File: src/rtl/layer_seq_pkg.sv
// rtl/layer_seq_pkg.sv - shared state encoding and default sizing for the layer sequencer
package layer_seq_pkg;

    localparam int DEF_NUM_LAYERS = 4;
    localparam int DEF_TIMEOUT    = 1000000;
    localparam int DEF_CNT_W      = 24;

    typedef enum logic [2:0] {
        ST_IDLE = 3'd0,
        ST_RUN  = 3'd1,
        ST_GAP  = 3'd2,
        ST_DONE = 3'd3,
        ST_ERR  = 3'd4
    } seq_state_t;

endpackage

File: src/rtl/seq_watchdog.sv
// rtl/seq_watchdog.sv - saturating per-layer cycle watchdog with synchronous clear
module seq_watchdog
    import layer_seq_pkg::*;
#(
    parameter int CNT_W = DEF_CNT_W
) (
    input  logic             clk,
    input  logic             rst,
    input  logic             clr,
    input  logic             en,
    input  logic [CNT_W-1:0] limit,
    output logic             expired
);

    logic [CNT_W-1:0] count;

    always_ff @(posedge clk or posedge rst) begin
        if (rst) begin
            count <= '0;
        end else if (clr) begin
            count <= '0;
        end else if (en && (count != '1)) begin
            count <= count + CNT_W'(1);
        end
    end

    // Reflects the count before this cycle's increment, so expiry lands TIMEOUT cycles after entry.
    assign expired = en && (count >= limit);

endmodule

File: src/rtl/layer_seq_ctrl.sv
// rtl/layer_seq_ctrl.sv - sequences network layers one at a time with watchdog; LAYER_SEQ_PERF_EN adds per-layer cycle counters
module layer_seq_ctrl
    import layer_seq_pkg::*;
#(
    parameter int NUM_LAYERS = DEF_NUM_LAYERS,
    parameter int TIMEOUT    = DEF_TIMEOUT,
    parameter int CNT_W      = DEF_CNT_W,
    parameter int IDX_W      = 4
) (
    input  logic                  clk,
    input  logic                  rst,
    input  logic                  start,
    input  logic                  abort,
    input  logic [NUM_LAYERS-1:0] layer_finish,
    output logic [NUM_LAYERS-1:0] layer_en,
    output logic                  busy,
    output logic                  done,
    output logic                  error,
    output logic [IDX_W-1:0]      cur_layer,
    input  logic [IDX_W-1:0]      perf_sel,
    output logic [CNT_W-1:0]      perf_cnt
);

    seq_state_t       state;
    logic             start_ok;
    logic             fin_cur;
    logic             wd_clr;
    logic             wd_en;
    logic             wd_expired;
    logic [IDX_W-1:0] next_layer;

    assign start_ok   = (state == ST_IDLE) && start && !abort;
    // In RUN the enable vector is one-hot on cur_layer, so masking selects only its finish bit.
    assign fin_cur    = |(layer_finish & layer_en);
    assign wd_clr     = start_ok || ((state == ST_GAP) && !abort);
    assign wd_en      = (state == ST_RUN);
    assign next_layer = cur_layer + IDX_W'(1);

    seq_watchdog #(
        .CNT_W (CNT_W)
    ) u_watchdog (
        .clk     (clk),
        .rst     (rst),
        .clr     (wd_clr),
        .en      (wd_en),
        .limit   (CNT_W'(TIMEOUT - 1)),
        .expired (wd_expired)
    );

    always_ff @(posedge clk or posedge rst) begin
        if (rst) begin
            state     <= ST_IDLE;
            layer_en  <= '0;
            busy      <= 1'b0;
            done      <= 1'b0;
            error     <= 1'b0;
            cur_layer <= '0;
        end else begin
            done <= 1'b0;
            if (abort) begin
                state    <= ST_IDLE;
                layer_en <= '0;
                busy     <= 1'b0;
                error    <= 1'b0;
            end else begin
                case (state)
                    ST_IDLE: begin
                        if (start) begin
                            state     <= ST_RUN;
                            cur_layer <= '0;
                            layer_en  <= NUM_LAYERS'(1);
                            busy      <= 1'b1;
                        end
                    end
                    ST_RUN: begin
                        if (fin_cur) begin
                            layer_en <= '0;
                            if (cur_layer == IDX_W'(NUM_LAYERS - 1)) begin
                                state <= ST_DONE;
                                done  <= 1'b1;
                                busy  <= 1'b0;
                            end else begin
                                state <= ST_GAP;
                            end
                        end else if (wd_expired) begin
                            state    <= ST_ERR;
                            layer_en <= '0;
                            error    <= 1'b1;
                            busy     <= 1'b0;
                        end
                    end
                    ST_GAP: begin
                        state     <= ST_RUN;
                        cur_layer <= next_layer;
                        layer_en  <= NUM_LAYERS'(1) << next_layer;
                    end
                    ST_DONE: state <= ST_IDLE;
                    ST_ERR:  state <= ST_ERR;
                    default: state <= ST_IDLE;
                endcase
            end
        end
    end

`ifdef LAYER_SEQ_PERF_EN
    logic [CNT_W-1:0] perf_q [NUM_LAYERS];
    logic [CNT_W-1:0] perf_mux;

    always_comb begin
        perf_mux = '0;
        for (int i = 0; i < NUM_LAYERS; i++) begin
            if (perf_sel == IDX_W'(i)) begin
                perf_mux = perf_q[i];
            end
        end
    end

    always_ff @(posedge clk or posedge rst) begin
        if (rst) begin
            for (int i = 0; i < NUM_LAYERS; i++) begin
                perf_q[i] <= '0;
            end
            perf_cnt <= '0;
        end else begin
            for (int i = 0; i < NUM_LAYERS; i++) begin
                if (start_ok) begin
                    perf_q[i] <= '0;
                end else if (layer_en[i] && (perf_q[i] != '1)) begin
                    perf_q[i] <= perf_q[i] + CNT_W'(1);
                end
            end
            perf_cnt <= perf_mux;
        end
    end
`else
    logic unused_perf_sel;
    assign unused_perf_sel = ^perf_sel;
    assign perf_cnt        = '0;
`endif

endmodule
File: config.mk
export PLATFORM = ihp-sg13g2
export DESIGN_NAME = layer_seq_ctrl
export DESIGN_NICKNAME = d
export VERILOG_FILES = /design/src/rtl/layer_seq_pkg.sv /design/src/rtl/seq_watchdog.sv /design/src/rtl/layer_seq_ctrl.sv
export SDC_FILE = /design/constraint.sdc
export NUM_CORES = 1
export LEC_CHECK = 0
export BUFFER_PORTS_ARGS = -buffer_cell sg13g2_buf_2
export CAP_MARGIN = 20
export CORE_ASPECT_RATIO = 1.4
export CORE_MARGIN = 30
export CORE_UTILIZATION = 55
export DETAILED_ROUTE_END_ITERATION = 16
export GPL_TIMING_DRIVEN = 0
export PLACE_DENSITY = 0.77
export SLEW_MARGIN = 40
export SYNTH_ARGS = -nofsm -noshare
export SYNTH_HDL_FRONTEND = slang
export SYNTH_SLANG_ARGS = --single-unit
File: constraint.sdc
create_clock -name clk -period 2.2 [get_ports clk]
set_input_delay 0.22 -clock clk [delete_from_list [all_inputs] [get_ports clk]]
set_output_delay 0.22 -clock clk [all_outputs]
set_load 0.05 [all_outputs]
Word level (Yosys, flattened, before mapping)
Cells that the tools add are included.

storage, ports and cells
  output and inout bits = 35
  input bits = 12
  flip-flop bits (word level) = 38
  word-level logic and storage cells = 72

operators by class
  $add $sub $neg = 2
  magnitude comparators = 1
  multiplexer cells = 29
  reductions and logical operators = 20
  shift operators = 1
  bitwise gates (word level) = 2
  equal/unequal tests = 10

operators by type and width
  operator                 count
  $mux W24                 2
  $add A24 B1 Y24 const B  1
  $ge A24 B20 Y1 const B   1
  $ne A24 B24 Y1 const B   1
  $mux W4                  5
  $mux W1                  14
  $mux W3                  4
  $pmux W3 S4              1
  $pmux W4 S3              1
  $reduce_and A3 Y1        3
  $ne A4 B4 Y1 const B     2
  $pmux W4 S2              1
  $reduce_bool A2 Y1       4
  $logic_and A1 B1 Y1      5
  $add A4 B1 Y4 const B    1
  $and A4 B4 Y4            1
  $eq A4 B2 Y1 const B     1
  $ne A2 B2 Y1 const B     2
  $reduce_and A4 Y1        1
  $reduce_bool A4 Y1       1
  $reduce_or A4 Y1         1
  $shl A1 B4 Y4 const A    1
  $eq A3 B1 Y1 const B     1
  $eq A3 B2 Y1 const B     1
  9 further kinds          9

Depth between registers and ports, before layout
Gate-level depths: netlist (run 1).

  depth after elaboration = 6
  depth in mapped cells = 7
  depth with buffers taken out = 6

By module
From an unflattened synthesis (run 1), not the netlist that was laid out.

second synthesis, totals
  cell total of the unflattened synthesis = 324
  area, all modules = 4566.5 um2

modules (own cells, without submodules)
  module          cells each  area each (um2)  times used
  seq_watchdog    212         3020.8           1
  layer_seq_ctrl  112         1545.7           1

Least setup slack after synthesis (run 1)
OpenSTA, ideal clock, no wires.

  path kind = register to register
  start point = reg u_watchdog.count[4]
  end point = reg u_watchdog.count[14]
  period minus slack after synthesis = 1324 ps
  cell stages (with the launch flop) = 8
  library setup time = 128 ps
  path slack = 876 ps
  data arrival time = 1196 ps
  cells stage by stage = dfrbpq_1 nand4_1 or3_1 or3_1 a21oi_2 buf_8 o21ai_1 o21ai_1

between the ends
  longest elaborated chain between the ends = 3
  elaborated cells on any way between the ends = 6
  classes of those cells = 1 x add/sub; 1 x eq/ne; 2 x mux; 2 x reduce/logical

ends and longest elaborated chain
  element                                                   line                                    text
  from (decl)                                               seq_watchdog.sv:15                      logic [CNT_W-1:0] count;
  from (signal assigned)                                    seq_watchdog.sv:23                      count <= count + CNT_W'(1);
  $add A24 B1 Y24 / $ne A24 B24 Y1 (equally long branches)  seq_watchdog.sv:23, seq_watchdog.sv:22
  $mux W24 / $logic_and A1 B1 Y1 (equally long branches)    seq_watchdog.sv:22                      end else if (en && (count != '1)) begin
  $mux W24 / $reduce_bool A2 Y1 (equally long branches)     --

Several ways; a longest one is shown, not always the timed one. The select of a mux whose other input is x is not followed.
A chain may end at the register's enable or synchronous reset.

Worst setup path after layout (run 1)
  start point = reg u_watchdog.count[5]
  end point = reg u_watchdog.count[15]

Same word-level chain as after synthesis.

==> results of run 1 <==
## layout make-up
class	instances	area, um^2	area share (%)
multi-input combinational	182	1782	39.39
buffer	30	241.3	5.335
sequential	38	1862	41.16
inverter	12	65.32	1.444
clock inverter	2	10.89	0.2407
clock buffer	9	130.6	2.888
timing repair buffer	31	257.6	5.696
tie	24	174.2	3.851
## flip-flops by register name, indices dropped and copies added, names as in the netlist
register / count
busy: 1
cur_layer: 4
done: 1
error: 1
layer_en: 4
state: 3
u_watchdog.count: 24
## how the worst max path moves through the flow
stage	from	end	slack, ps
after detailed placement	u_watchdog.count[5]$_DFFE_PP0P_	u_watchdog.count[15]$_DFFE_PP0P_	450
after global placement	u_watchdog.count[5]$_DFFE_PP0P_	u_watchdog.count[14]$_DFFE_PP0P_	650
after CTS	u_watchdog.count[5]$_DFFE_PP0P_	u_watchdog.count[15]$_DFFE_PP0P_	420
after floorplan	u_watchdog.count[4]$_DFFE_PP0P_	u_watchdog.count[14]$_DFFE_PP0P_	880
final	u_watchdog.count[5]$_DFFE_PP0P_	u_watchdog.count[15]$_DFFE_PP0P_	360
after global routing	u_watchdog.count[0]$_DFFE_PP0P_	u_watchdog.count[15]$_DFFE_PP0P_	290
## cells by family (layout without fill, tap and decap cells)
logic type,count (synthesis),count (layout),share of synthesized area [%]
XOR/XNOR,6,6,2.201
AND/OR/NAND/NOR,124,124,29.35
multiplexers,1,1,0.4585
AO/OA/AOI/OAI,51,51,13.02
other,1,24,0.1834
buffers and inverters,42,84,7.749
flip-flops,38,38,47.05
## metrics by stage
stage | instances | total power [mW] | util [%] | cell area [um^2] | setup WS, ps
floorplan | 286 | 1.546 | - | 4124 | 876.3
global placement | 304 | 1.662 | 61.41 | 4287 | 652.6
detailed placement | 317 | 1.694 | 62.76 | 4382 | 445.8
CTS | 328 | 2.001 | 64.79 | 4523 | 417.6
global route | 328 | 2.091 | 64.79 | 4523 | 294.0
finish | 328 | 2.003 | 64.79 | 4523 | 364.5
## cell usage after synthesis, drive strengths merged, types with 6 or more instances
master,count
a21o,8
or2,6
and2,7
nand3,14
nand2,21
a22oi,7
a21oi,13
nor2b,7
o21ai,22
nor3,9
buf,30
nor2,24
nand4,11
inv,12
dfrbpq,38
nor4,7
## report_power, final
part	total (mW)	switching (mW)	internal [mW]
Sequential	1.20	0.100	1.10
Clock	0.307	0.155	0.152
Combinational	0.499	0.321	0.178
Total	2.00	0.576	1.43
## worst max-delay path: cells and delay by family (launching register included)
kind                   cells  cell delay, ps
AO/OA/AOI/OAI              3             340
AND/OR/NAND/NOR            3             820
flip-flops                 1             240
buffers and inverters      2             310
## routing by layer
layer,GRT usage [%],up-vias,wire length (um)
Metal4,0,0,203
Metal2,16.03,918,5076
Metal3,6.428,48,2808
Metal1,-,1038,-
Metal5,0,-,0
==> tab_implementation.tex, run 1 <==
\begin{tabular}{lr}
\hline
Metric & Value \\
\hline
\multicolumn{2}{l}{\textbf{Global routing}} \\
\quad Global-route wire length before repair & 12.52 mm \\
\quad Largest net degree at the start of global routing & 9 \\
\quad Number of antenna violations at the first check in global routing & 0 \\
\quad Global router's overall resource usage & 5.333\% \\
\quad Remaining Overflow, GRT & 0 \\
\quad Vias in the first global route & 1933 \\
\multicolumn{2}{l}{\textbf{Synthesis}} \\
\quad Largest area contributor in the netlist & sg13g2\_dfrbpq\_1 \\
\quad Commonest register cell after synthesis & sg13g2\_dfrbpq\_1 \\
\quad Number of instances in the synthesized netlist & 263 \\
\quad Flops \& latches, synth & 38 \\
\quad Yosys cell types & 33 \\
\quad Avg Synthesized Cell Area & 15.05 um\^{}2 \\
\quad Sequential cell area fraction in the yosys report & 47.05\% \\
\quad Area share of the largest cell type after synthesis & 47.05\% \\
\quad Post-synthesis instance area & 3957 um\^{}2 \\
\quad Synth Warn \# & 1 \\
\quad Main area contributors after synthesis & sg13g2\_dfrbpq\_1 (47\%), sg13g2\_buf\_1 (5.1\%), sg13g2\_o21ai\_1 (5.0\%) \\
\multicolumn{2}{l}{\textbf{STA}} \\
\quad Achievable frequency & 544.8 MHz \\
\quad RSZ-0062 raised after global routing & false \\
\quad \# setup viols final & 0 \\
\quad Number of max-fanout violations in the final report & 0 \\
\quad Clock Skew & 4.474 ps \\
\quad Accumulated negative setup slack & 0 ps \\
\quad Worst rel slew slack & 85.78\% \\
\quad Hold slack final & 176.7 ps \\
\quad Slew @ Worst Pin & 356.7 ps \\
\quad Final Slew Violations & 0 \\
\quad Final-report hold violation count & 0 \\
\quad Fin crit share & 83.43\% \\
\quad Minimum period implied by the final worst setup slack & 1836 ps \\
\multicolumn{2}{l}{\textbf{CTS}} \\
\quad Clock transition at the register clock pins on the worst setup and hold paths after CTS & 40 ps \\
\quad Number of instances resized during post-cts repair & 0 \\
\quad Depth of the CTS H-tree & 3 \\
\quad Maximum buffer depth of the clock tree & 2 \\
\quad Post-CTS setup-driven buffer insertion count & 0 \\
\quad Master cell of the clock root buffer & sg13g2\_buf\_4 \\
\quad Clock buffers created by TritonCTS & 9 \\
\quad Clock latency at the later pin of the worst-skew pair & 230 ps \\
\quad CTS hold repair buffers & 0 \\
\quad Clock Sinks & 38 \\
\quad TritonCTS clock tree & built \\
\multicolumn{2}{l}{\textbf{Worst setup path}} \\
\quad Largest fanout on the critical path & 8 \\
\quad Crit path max-delay cell type & sg13g2\_nand4\_1 \\
\quad Crit start category & register \\
\quad Data required time at the worst endpoint & 2300 ps \\
\quad Origin of the critical flop-to-flop path & u\_watchdog.count[5]\$\_DFFE\_PP0P\_ \\
\quad Kind of critical path & reg -> reg \\
\quad Number of cells on the worst reg-to-reg path & 8 \\
\quad Setup slack of the worst register-to-register path & 360 ps \\
\quad Nature of the critical path endpoint & register \\
\quad Data arrival at the endpoint of the critical path & 1940 ps \\
\quad Cell chain of the critical path & nand4\_1 -> or3\_1 -> or3\_1 -> a21oi\_2 -> buf\_8 -> buf\_1 -> o21ai\_1 -> o21ai\_1 \\
\quad Biggest cell delay along the critical path & 340 ps \\
\quad Worst flop-to-flop path endpoint & u\_watchdog.count[15]\$\_DFFE\_PP0P\_ \\
\multicolumn{2}{l}{\textbf{Final layout}} \\
\quad Most common cell after layout, fill and taps aside & sg13g2\_buf\_1 \\
\quad Fin nets & 340 \\
\quad Filler cells & 363 \\
\quad Share of cells above drive strength 1 & 10.98\% \\
\quad \# diodes & 0 \\
\quad Area Growth Syn to Fin & 14.31\% \\
\quad Commonest non-fill, non-tap cells in the layout & sg13g2\_buf\_1 (41), sg13g2\_dfrbpq\_1 (38), sg13g2\_nor2\_1 (24), sg13g2\_tielo (24), sg13g2\_o21ai\_1 (22) \\
\multicolumn{2}{l}{\textbf{Power and ir drop}} \\
\quad Peak ir drop on the vdd network & 2.973 mV \\
\quad Power Density & 442.9 nW/um\^{}2 \\
\quad LEAKAGE & 173.6 nW \\
\multicolumn{2}{l}{\textbf{Min path}} \\
\quad Class of the most critical hold timing path & in -> reg \\
\quad Startpoint of the lowest-slack hold path & abort \\
\quad Min-Delay Path Depth & 2 \\
\quad Hold path endpoint & state[2]\$\_DFFE\_PP0P\_ \\
\multicolumn{2}{l}{\textbf{Drt}} \\
\quad Count of antenna-violating nets left after detailed routing & 0 \\
\quad Via total after detailed routing & 2004 \\
\quad Detailed-routing iteration count for the pre-antenna-repair pass & 4 \\
\quad Remaining design rule violation count & 0 \\
\quad Average wire per cell in the routed design & 24.66 um \\
\quad Overall routed net length & 8.088 mm \\
\quad DR vias/cell & 6.110 \\
\quad Initial DRC count & 205 \\
\multicolumn{2}{l}{\textbf{Placed design}} \\
\quad Total half-perimeter wirelength after legalization and detailed placement & 6.312 mm \\
\quad Count of buffers from port buffering & 18 \\
\quad Final RePlAce weighted congestion & 0.4910 \\
\multicolumn{2}{l}{\textbf{Die}} \\
\quad Number of tap cells added at floorplan & 0 \\
\quad I/O pin count & 47 \\
\quad Placeable core region & 6982 um\^{}2 \\
\quad Row count & 26 \\
\quad Initial core utilization & 56.68\% \\
\quad Die footprint & 21120 um\^{}2 \\
\quad Vertical die dimension & 160.4 um \\
\quad Width of the die & 131.7 um \\
\multicolumn{2}{l}{\textbf{Run status}} \\
\quad Status & finished clean \\
\multicolumn{2}{l}{\textbf{Job}} \\
\quad Max capacitance violation total & 0 \\
\hline
\end{tabular}
Note: power is estimated with default switching activity, not from simulation.
==> run 2, diff against run 1 <==
clock period = 1.7 ns   (was 2.2 ns; I/O delays follow)
==> run 2 against run 1 <==
Net effect:
- non-clock buffer count increased by 7
- sequential cell count unchanged
- register-to-register slack lost 240 ps
- critical endpoint unchanged
- clock power increased by 29%
- worst setup slack got worse by 240 ps
- first-iteration DRC count grew 3.4%
- final area rose by 1.4%
- largest power group unchanged
- total power increased by 29%
==> tab_implementation.tex, run 2 (synthesis results as in run 1) <==
\begin{tabular}{lr}
\hline
Metric & Value \\
\hline
\multicolumn{2}{l}{\textbf{Drt}} \\
\quad Metal4 WL post-DR & 274 um \\
\quad Highest metal layer used by the detailed router & Metal4 \\
\quad Overall routed net length & 8.042 mm \\
\quad Metal3 Routed Length & 2.784 mm \\
\quad Metal2 WL & 4.983 mm \\
\quad Initial DRC count & 212 \\
\quad DR vias/cell & 5.919 \\
\quad Count of antenna-violating nets left after detailed routing & 0 \\
\quad Remaining design rule violation count & 0 \\
\quad Average wire per cell in the routed design & 24.01 um \\
\quad Via total after detailed routing & 1983 \\
\quad Detailed-routing iteration count for the pre-antenna-repair pass & 4 \\
\multicolumn{2}{l}{\textbf{STA}} \\
\quad \# setup viols final & 0 \\
\quad Achievable frequency & 634.7 MHz \\
\quad Final-report hold violation count & 0 \\
\quad Fin crit share & 92.68\% \\
\quad Clock Skew & 4.284 ps \\
\quad Slew @ Worst Pin & 258.0 ps \\
\quad Number of max-fanout violations in the final report & 0 \\
\quad Hold slack final & 134.9 ps \\
\quad RSZ-0062 raised after global routing & false \\
\quad Final critical-path setup slack & 124.5 ps \\
\quad Worst rel slew slack & 89.71\% \\
\quad Final Slew Violations & 0 \\
\quad Accumulated negative setup slack & 0 ps \\
\quad Minimum period implied by the final worst setup slack & 1576 ps \\
\multicolumn{2}{l}{\textbf{CTS}} \\
\quad Clock latency at the later pin of the worst-skew pair & 230 ps \\
\quad Clock Sinks & 38 \\
\quad Depth of the CTS H-tree & 3 \\
\quad Clock buffers created by TritonCTS & 9 \\
\quad Maximum buffer depth of the clock tree & 2 \\
\quad TritonCTS clock tree & built \\
\quad CTS hold repair buffers & 0 \\
\quad Clock transition at the register clock pins on the worst setup and hold paths after CTS & 40 ps \\
\quad Master cell of the clock root buffer & sg13g2\_buf\_4 \\
\multicolumn{2}{l}{\textbf{Global routing}} \\
\quad Vias in the first global route & 1933 \\
\quad Global router's overall resource usage & 5.352\% \\
\quad Global-route wire length before repair & 12.56 mm \\
\quad Number of antenna violations at the first check in global routing & 0 \\
\quad Largest net degree at the start of global routing & 9 \\
\quad Remaining Overflow, GRT & 0 \\
\multicolumn{2}{l}{\textbf{Min path}} \\
\quad Class of the most critical hold timing path & in -> reg \\
\multicolumn{2}{l}{\textbf{Final layout}} \\
\quad Design area & 4585 um\^{}2 \\
\quad \# diodes & 0 \\
\quad Filler cells & 356 \\
\quad Fin util & 65.67\% \\
\quad Share of cells above drive strength 1 & 11.64\% \\
\quad Top register by number of flip-flops & u\_watchdog.count \\
\quad Registers with the most flip-flops & u\_watchdog.count: 24 flops, cur\_layer: 4 flops, layer\_en: 4 flops \\
\quad Commonest non-fill, non-tap cells in the layout & sg13g2\_buf\_1 (46), sg13g2\_dfrbpq\_1 (38), sg13g2\_nor2\_1 (24), sg13g2\_tielo (24), sg13g2\_o21ai\_1 (22) \\
\quad Fin nets & 347 \\
\quad Number of flip-flops in the largest register & 24 \\
\quad Area Growth Syn to Fin & 15.86\% \\
\quad Non-filler cells, final & 335 \\
\quad Most common cell after layout, fill and taps aside & sg13g2\_buf\_1 \\
\multicolumn{2}{l}{\textbf{Die}} \\
\quad Number of tap cells added at floorplan & 0 \\
\quad Die footprint & 21120 um\^{}2 \\
\quad Row count & 26 \\
\quad Placeable core region & 6982 um\^{}2 \\
\quad Initial core utilization & 56.68\% \\
\quad I/O pin count & 47 \\
\quad Vertical die dimension & 160.4 um \\
\quad Width of the die & 131.7 um \\
\multicolumn{2}{l}{\textbf{Placed design}} \\
\quad Minimum setup slack after placement & -54.19 ps \\
\quad Count of placed standard cells including taps & 317 \\
\quad Final RePlAce weighted congestion & 0.4910 \\
\quad Total half-perimeter wirelength after legalization and detailed placement & 6.312 mm \\
\quad Instance area at placement & 4382 um\^{}2 \\
\quad Count of buffers from port buffering & 18 \\
\multicolumn{2}{l}{\textbf{Worst setup path}} \\
\quad Crit start category & register \\
\quad Data arrival at the endpoint of the critical path & 1670 ps \\
\quad Nature of the critical path endpoint & register \\
\quad Largest fanout on the critical path & 8 \\
\quad Kind of critical path & reg -> reg \\
\quad Data required time at the worst endpoint & 1800 ps \\
\multicolumn{2}{l}{\textbf{Power and ir drop}} \\
\quad Total power & 2.592 mW \\
\quad LEAKAGE & 171.0 nW \\
\quad Peak ir drop on the vdd network & 3.846 mV \\
\quad Power Density & 565.2 nW/um\^{}2 \\
\multicolumn{2}{l}{\textbf{Job}} \\
\quad Max capacitance violation total & 0 \\
\multicolumn{2}{l}{\textbf{Run status}} \\
\quad Status & finished clean \\
\hline
\end{tabular}
[run 2: changes by cell type in the layout (fill, tap and decap cells not counted)]
cell	delta
sg13g2_buf_1	+5
sg13g2_nor3_1	-1
sg13g2_nor3_2	+1
sg13g2_buf_2	+2
[run 2: path summary, 6_finish.rpt]
check | start | end | slack [ps] | depth (start not counted)
max | u_watchdog.count[0]$_DFFE_PP0P_ | u_watchdog.count[15]$_DFFE_PP0P_ | 120 | 8
min in group asynchronous | rst | u_watchdog.count[5]$_DFFE_PP0P_ | 310 | 3
min reg2reg | error$_DFFE_PP0P_ | error$_DFFE_PP0P_ | 290 | 2
min | abort | state[2]$_DFFE_PP0P_ | 130 | 2
max in group asynchronous | rst | layer_en[0]$_DFFE_PP0P_ | 810 | 5
max reg2reg | u_watchdog.count[0]$_DFFE_PP0P_ | u_watchdog.count[15]$_DFFE_PP0P_ | 120 | 8
[run 2: critical path, stage by stage (launching register included)]
cell and delay [ps]:
sg13g2_dfrbpq_1 260, sg13g2_nand4_1 200, sg13g2_or3_1 220, sg13g2_or3_1 210
sg13g2_a21oi_2 160, sg13g2_buf_8 120, sg13g2_buf_2 130, sg13g2_o21ai_1 100
sg13g2_o21ai_1 50
[run 2: timing repair]
action / in CTS / in global routing
setup buffers: 2 / 5
endpoints found under the setup margin: 8 / 8
gates cloned: 0 / 0
resized for setup: 0 / 2
pin swaps: 2 / 2
[run 2: final cells by class]
cell class                      instances  area, um^2  area share (%)
Inverter                               12       65.32           1.425
Clock buffer                            9       130.6           2.849
Timing Repair Buffer                   38       312.1           6.806
Multi-Input combinational cell        182        1789           39.02
Buffer                                 30       241.3           5.263
Clock inverter                          2       10.89          0.2374
Tie cell                               24       174.2           3.799
Sequential cell                        38        1862           40.60
[run 2: layer usage]
| metal | GRT usage, % | vias to the layer above |
|---|---|---|
| Metal5 | 0 | - |
| Metal4 | 0 | 0 |
| Metal3 | 6.461 | 44 |
| Metal2 | 16.07 | 885 |
| Metal1 | - | 1054 |
[run 2: power breakdown]
| part | internal (mW) | switching, mW |
|---|---|---|
| combinational | 0.234 | 0.412 |
| sequential | 1.42 | 0.129 |
| clock | 0.197 | 0.199 |
==> run 3, diff against run 2 <==
GPL_TIMING_DRIVEN = default   (was 0)
==> run 3 against run 2 <==
Net effect:
- sequential cell count is the same
- combinational power fell by 13%
- worst hold slack gained 0.72 ps
- fmax rose by 5.1%
- total power is 3.3% lower
- clock power barely moved
- via count decreased by 8.9%
- core utilization is 4.0 points lower
- critical path type unchanged
==> tab_implementation.tex, run 3 (synthesis results as in run 1) <==
\begin{tabular}{lr}
\hline
Metric & Value \\
\hline
\multicolumn{2}{l}{\textbf{Run status}} \\
\quad Status & finished clean \\
\multicolumn{2}{l}{\textbf{STA}} \\
\quad Number of max-fanout violations in the final report & 0 \\
\quad Slew @ Worst Pin & 279.9 ps \\
\quad \# setup viols final & 0 \\
\quad Accumulated negative setup slack & 0 ps \\
\quad Worst rel slew slack & 88.84\% \\
\quad Achievable frequency & 667.3 MHz \\
\quad Clock Skew & 4.690 ps \\
\quad Minimum period implied by the final worst setup slack & 1499 ps \\
\quad Fin crit share & 88.15\% \\
\quad Final-report hold violation count & 0 \\
\quad RSZ-0062 raised after global routing & false \\
\quad Final Slew Violations & 0 \\
\multicolumn{2}{l}{\textbf{Die}} \\
\quad Width of the die & 131.7 um \\
\quad Placeable core region & 6982 um\^{}2 \\
\quad Row count & 26 \\
\quad Vertical die dimension & 160.4 um \\
\quad Die footprint & 21120 um\^{}2 \\
\quad I/O pin count & 47 \\
\quad Number of tap cells added at floorplan & 0 \\
\quad Initial core utilization & 56.68\% \\
\multicolumn{2}{l}{\textbf{Final layout}} \\
\quad Area Growth Syn to Fin & 8.803\% \\
\quad Registers with the most flip-flops & u\_watchdog.count: 24 flops, cur\_layer: 4 flops, layer\_en: 4 flops \\
\quad Fin util & 61.67\% \\
\quad Top register by number of flip-flops & u\_watchdog.count \\
\quad \# diodes & 0 \\
\quad Share of cells above drive strength 1 & 11.63\% \\
\quad Fin nets & 313 \\
\quad Most common cell after layout, fill and taps aside & sg13g2\_dfrbpq\_1 \\
\quad Number of flip-flops in the largest register & 24 \\
\quad Commonest non-fill, non-tap cells in the layout & sg13g2\_dfrbpq\_1 (38), sg13g2\_nor2\_1 (24), sg13g2\_tielo (24) \\
\multicolumn{2}{l}{\textbf{Worst setup path}} \\
\quad Worst flop-to-flop path endpoint & u\_watchdog.count[7]\$\_DFFE\_PP0P\_ \\
\quad Crit start category & register \\
\quad Setup slack of the worst register-to-register path & 200 ps \\
\quad Largest fanout on the critical path & 8 \\
\quad Cell type with the highest occurrence count on the critical path & sg13g2\_or3\_1 \\
\quad Number of cells on the worst reg-to-reg path & 7 \\
\quad Kind of critical path & reg -> reg \\
\quad Data required time at the worst endpoint & 1810 ps \\
\quad Nature of the critical path endpoint & register \\
\quad Origin of the critical flop-to-flop path & u\_watchdog.count[0]\$\_DFFE\_PP0P\_ \\
\quad Data arrival at the endpoint of the critical path & 1610 ps \\
\quad Crit path max-delay cell type & sg13g2\_dfrbpq\_1 \\
\quad Biggest cell delay along the critical path & 270 ps \\
\quad Cell chain of the critical path & nand4\_1 -> or3\_1 -> or3\_1 -> a21oi\_2 -> buf\_1 -> o21ai\_1 -> nand2\_1 \\
\multicolumn{2}{l}{\textbf{Min path}} \\
\quad Hold path endpoint & error\$\_DFFE\_PP0P\_ \\
\quad Startpoint of the lowest-slack hold path & abort \\
\quad Class of the most critical hold timing path & in -> reg \\
\quad Min-Delay Path Depth & 2 \\
\multicolumn{2}{l}{\textbf{CTS}} \\
\quad Master cell of the clock root buffer & sg13g2\_buf\_4 \\
\quad Maximum buffer depth of the clock tree & 2 \\
\quad Depth of the CTS H-tree & 3 \\
\quad CTS hold repair buffers & 0 \\
\quad TritonCTS clock tree & built \\
\quad Clock buffers created by TritonCTS & 9 \\
\quad Number of instances resized during post-cts repair & 0 \\
\quad Clock Sinks & 38 \\
\quad Post-CTS setup-driven buffer insertion count & 0 \\
\quad Clock latency at the later pin of the worst-skew pair & 220 ps \\
\quad Clock transition at the register clock pins on the worst setup and hold paths after CTS & 40 ps \\
\multicolumn{2}{l}{\textbf{Global routing}} \\
\quad Vias in the first global route & 1723 \\
\quad Global-route wire length before repair & 11.38 mm \\
\quad Largest net degree at the start of global routing & 9 \\
\quad Global router's overall resource usage & 4.806\% \\
\quad Remaining Overflow, GRT & 0 \\
\quad Number of antenna violations at the first check in global routing & 0 \\
\multicolumn{2}{l}{\textbf{Power and ir drop}} \\
\quad Power Density & 582.2 nW/um\^{}2 \\
\quad Net load switching power & 0.7051 mW \\
\quad Comb pwr share & 22.5\% \\
\quad Peak ir drop on the vdd network & 6.663 mV \\
\quad Total power & 2.507 mW \\
\quad Share of total power consumed by net switching & 28.13\% \\
\quad Portion of total power attributed to sequential cells & 61.6\% \\
\quad LEAKAGE & 183.7 nW \\
\quad Portion of total power attributed to the clock network & 15.8\% \\
\quad Internal power consumption & 1.802 mW \\
\multicolumn{2}{l}{\textbf{Drt}} \\
\quad Average wire per cell in the routed design & 24.61 um \\
\quad Remaining design rule violation count & 0 \\
\quad Via total after detailed routing & 1807 \\
\quad Detailed-routing iteration count for the pre-antenna-repair pass & 4 \\
\quad Initial DRC count & 130 \\
\quad Count of antenna-violating nets left after detailed routing & 0 \\
\quad DR vias/cell & 6.003 \\
\quad Overall routed net length & 7.407 mm \\
\multicolumn{2}{l}{\textbf{Placed design}} \\
\quad Count of buffers from port buffering & 18 \\
\quad Total half-perimeter wirelength after legalization and detailed placement & 5.865 mm \\
\quad Final RePlAce weighted congestion & 0.4947 \\
\multicolumn{2}{l}{\textbf{Job}} \\
\quad Max capacitance violation total & 0 \\
\hline
\end{tabular}
## run 3: cell count changes in the layout (fill, tap and decap cells not counted)
cell,change
sg13g2_buf_1,-31
sg13g2_buf_2,-1
sg13g2_buf_4,-1
sg13g2_buf_8,-1
sg13g2_nor3_1,+1
sg13g2_nor3_2,-1
## run 3: worst max-delay path by stage
stage / endpoint / slack [ps] / start
2_1_floorplan: u_watchdog.count[14]$_DFFE_PP0P_ / 380 / u_watchdog.count[4]$_DFFE_PP0P_
6_report: u_watchdog.count[7]$_DFFE_PP0P_ / 200 / u_watchdog.count[0]$_DFFE_PP0P_
5_1_grt: u_watchdog.count[7]$_DFFE_PP0P_ / 80 / u_watchdog.count[0]$_DFFE_PP0P_
3_5_place_dp: u_watchdog.count[7]$_DFFE_PP0P_ / 230 / u_watchdog.count[0]$_DFFE_PP0P_
3_3_place_gp: u_watchdog.count[7]$_DFFE_PP0P_ / 250 / u_watchdog.count[0]$_DFFE_PP0P_
4_1_cts: u_watchdog.count[7]$_DFFE_PP0P_ / 200 / u_watchdog.count[0]$_DFFE_PP0P_
## run 3: critical path: cells and delay by family (launching register included)
family          cells  cell delay, ps
buf+inv             1             220
simple gates        4             630
compound gates      2             270
flops               1             270
## run 3: final cells by class
type	count	area (um^2)
fillers	381	2676
multi-input cells	182	1782
flip-flops and latches	38	1862
repair buffers	34	281.2
clock inverters	2	10.89
inverters	12	65.32
clock buffers	9	130.6
tie cells	24	174.2
## run 3: per-stage QoR
stage / setup slack [ps] / hold slack, ps / cell area [um^2] / std cells
3_5_place_dp: 226.3 / 278.6 / 4164 / 290
2_1_floorplan: 376.3 / 225.9 / 4124 / 286
6_report: 201.5 / 135.6 / 4306 / 301
4_1_cts: 202.7 / 119.8 / 4306 / 301
5_1_grt: 77.88 / 117.7 / 4306 / 301
3_3_place_gp: 246.0 / 271.9 / 4164 / 290
## run 3: power by group through the flow
stage | clock, mW | sequential, mW | combinational [mW]
6_report | 0.397 | 1.54 | 0.565
5_1_grt | 0.441 | 1.56 | 0.622
4_1_cts | 0.405 | 1.54 | 0.565
3_5_place_dp | 0 | 1.56 | 0.563
3_3_place_gp | 0 | 1.56 | 0.553
2_1_floorplan | 0 | 1.57 | 0.427
## run 3: metal layers
layer / global-route usage [%] / up-vias / wire (um)
Metal4: 0 / 0 / 189
Metal1: - / 980 / -
Metal5: 0 / - / 0
Metal2: 14.46 / 795 / 4771
Metal3: 5.779 / 32 / 2446
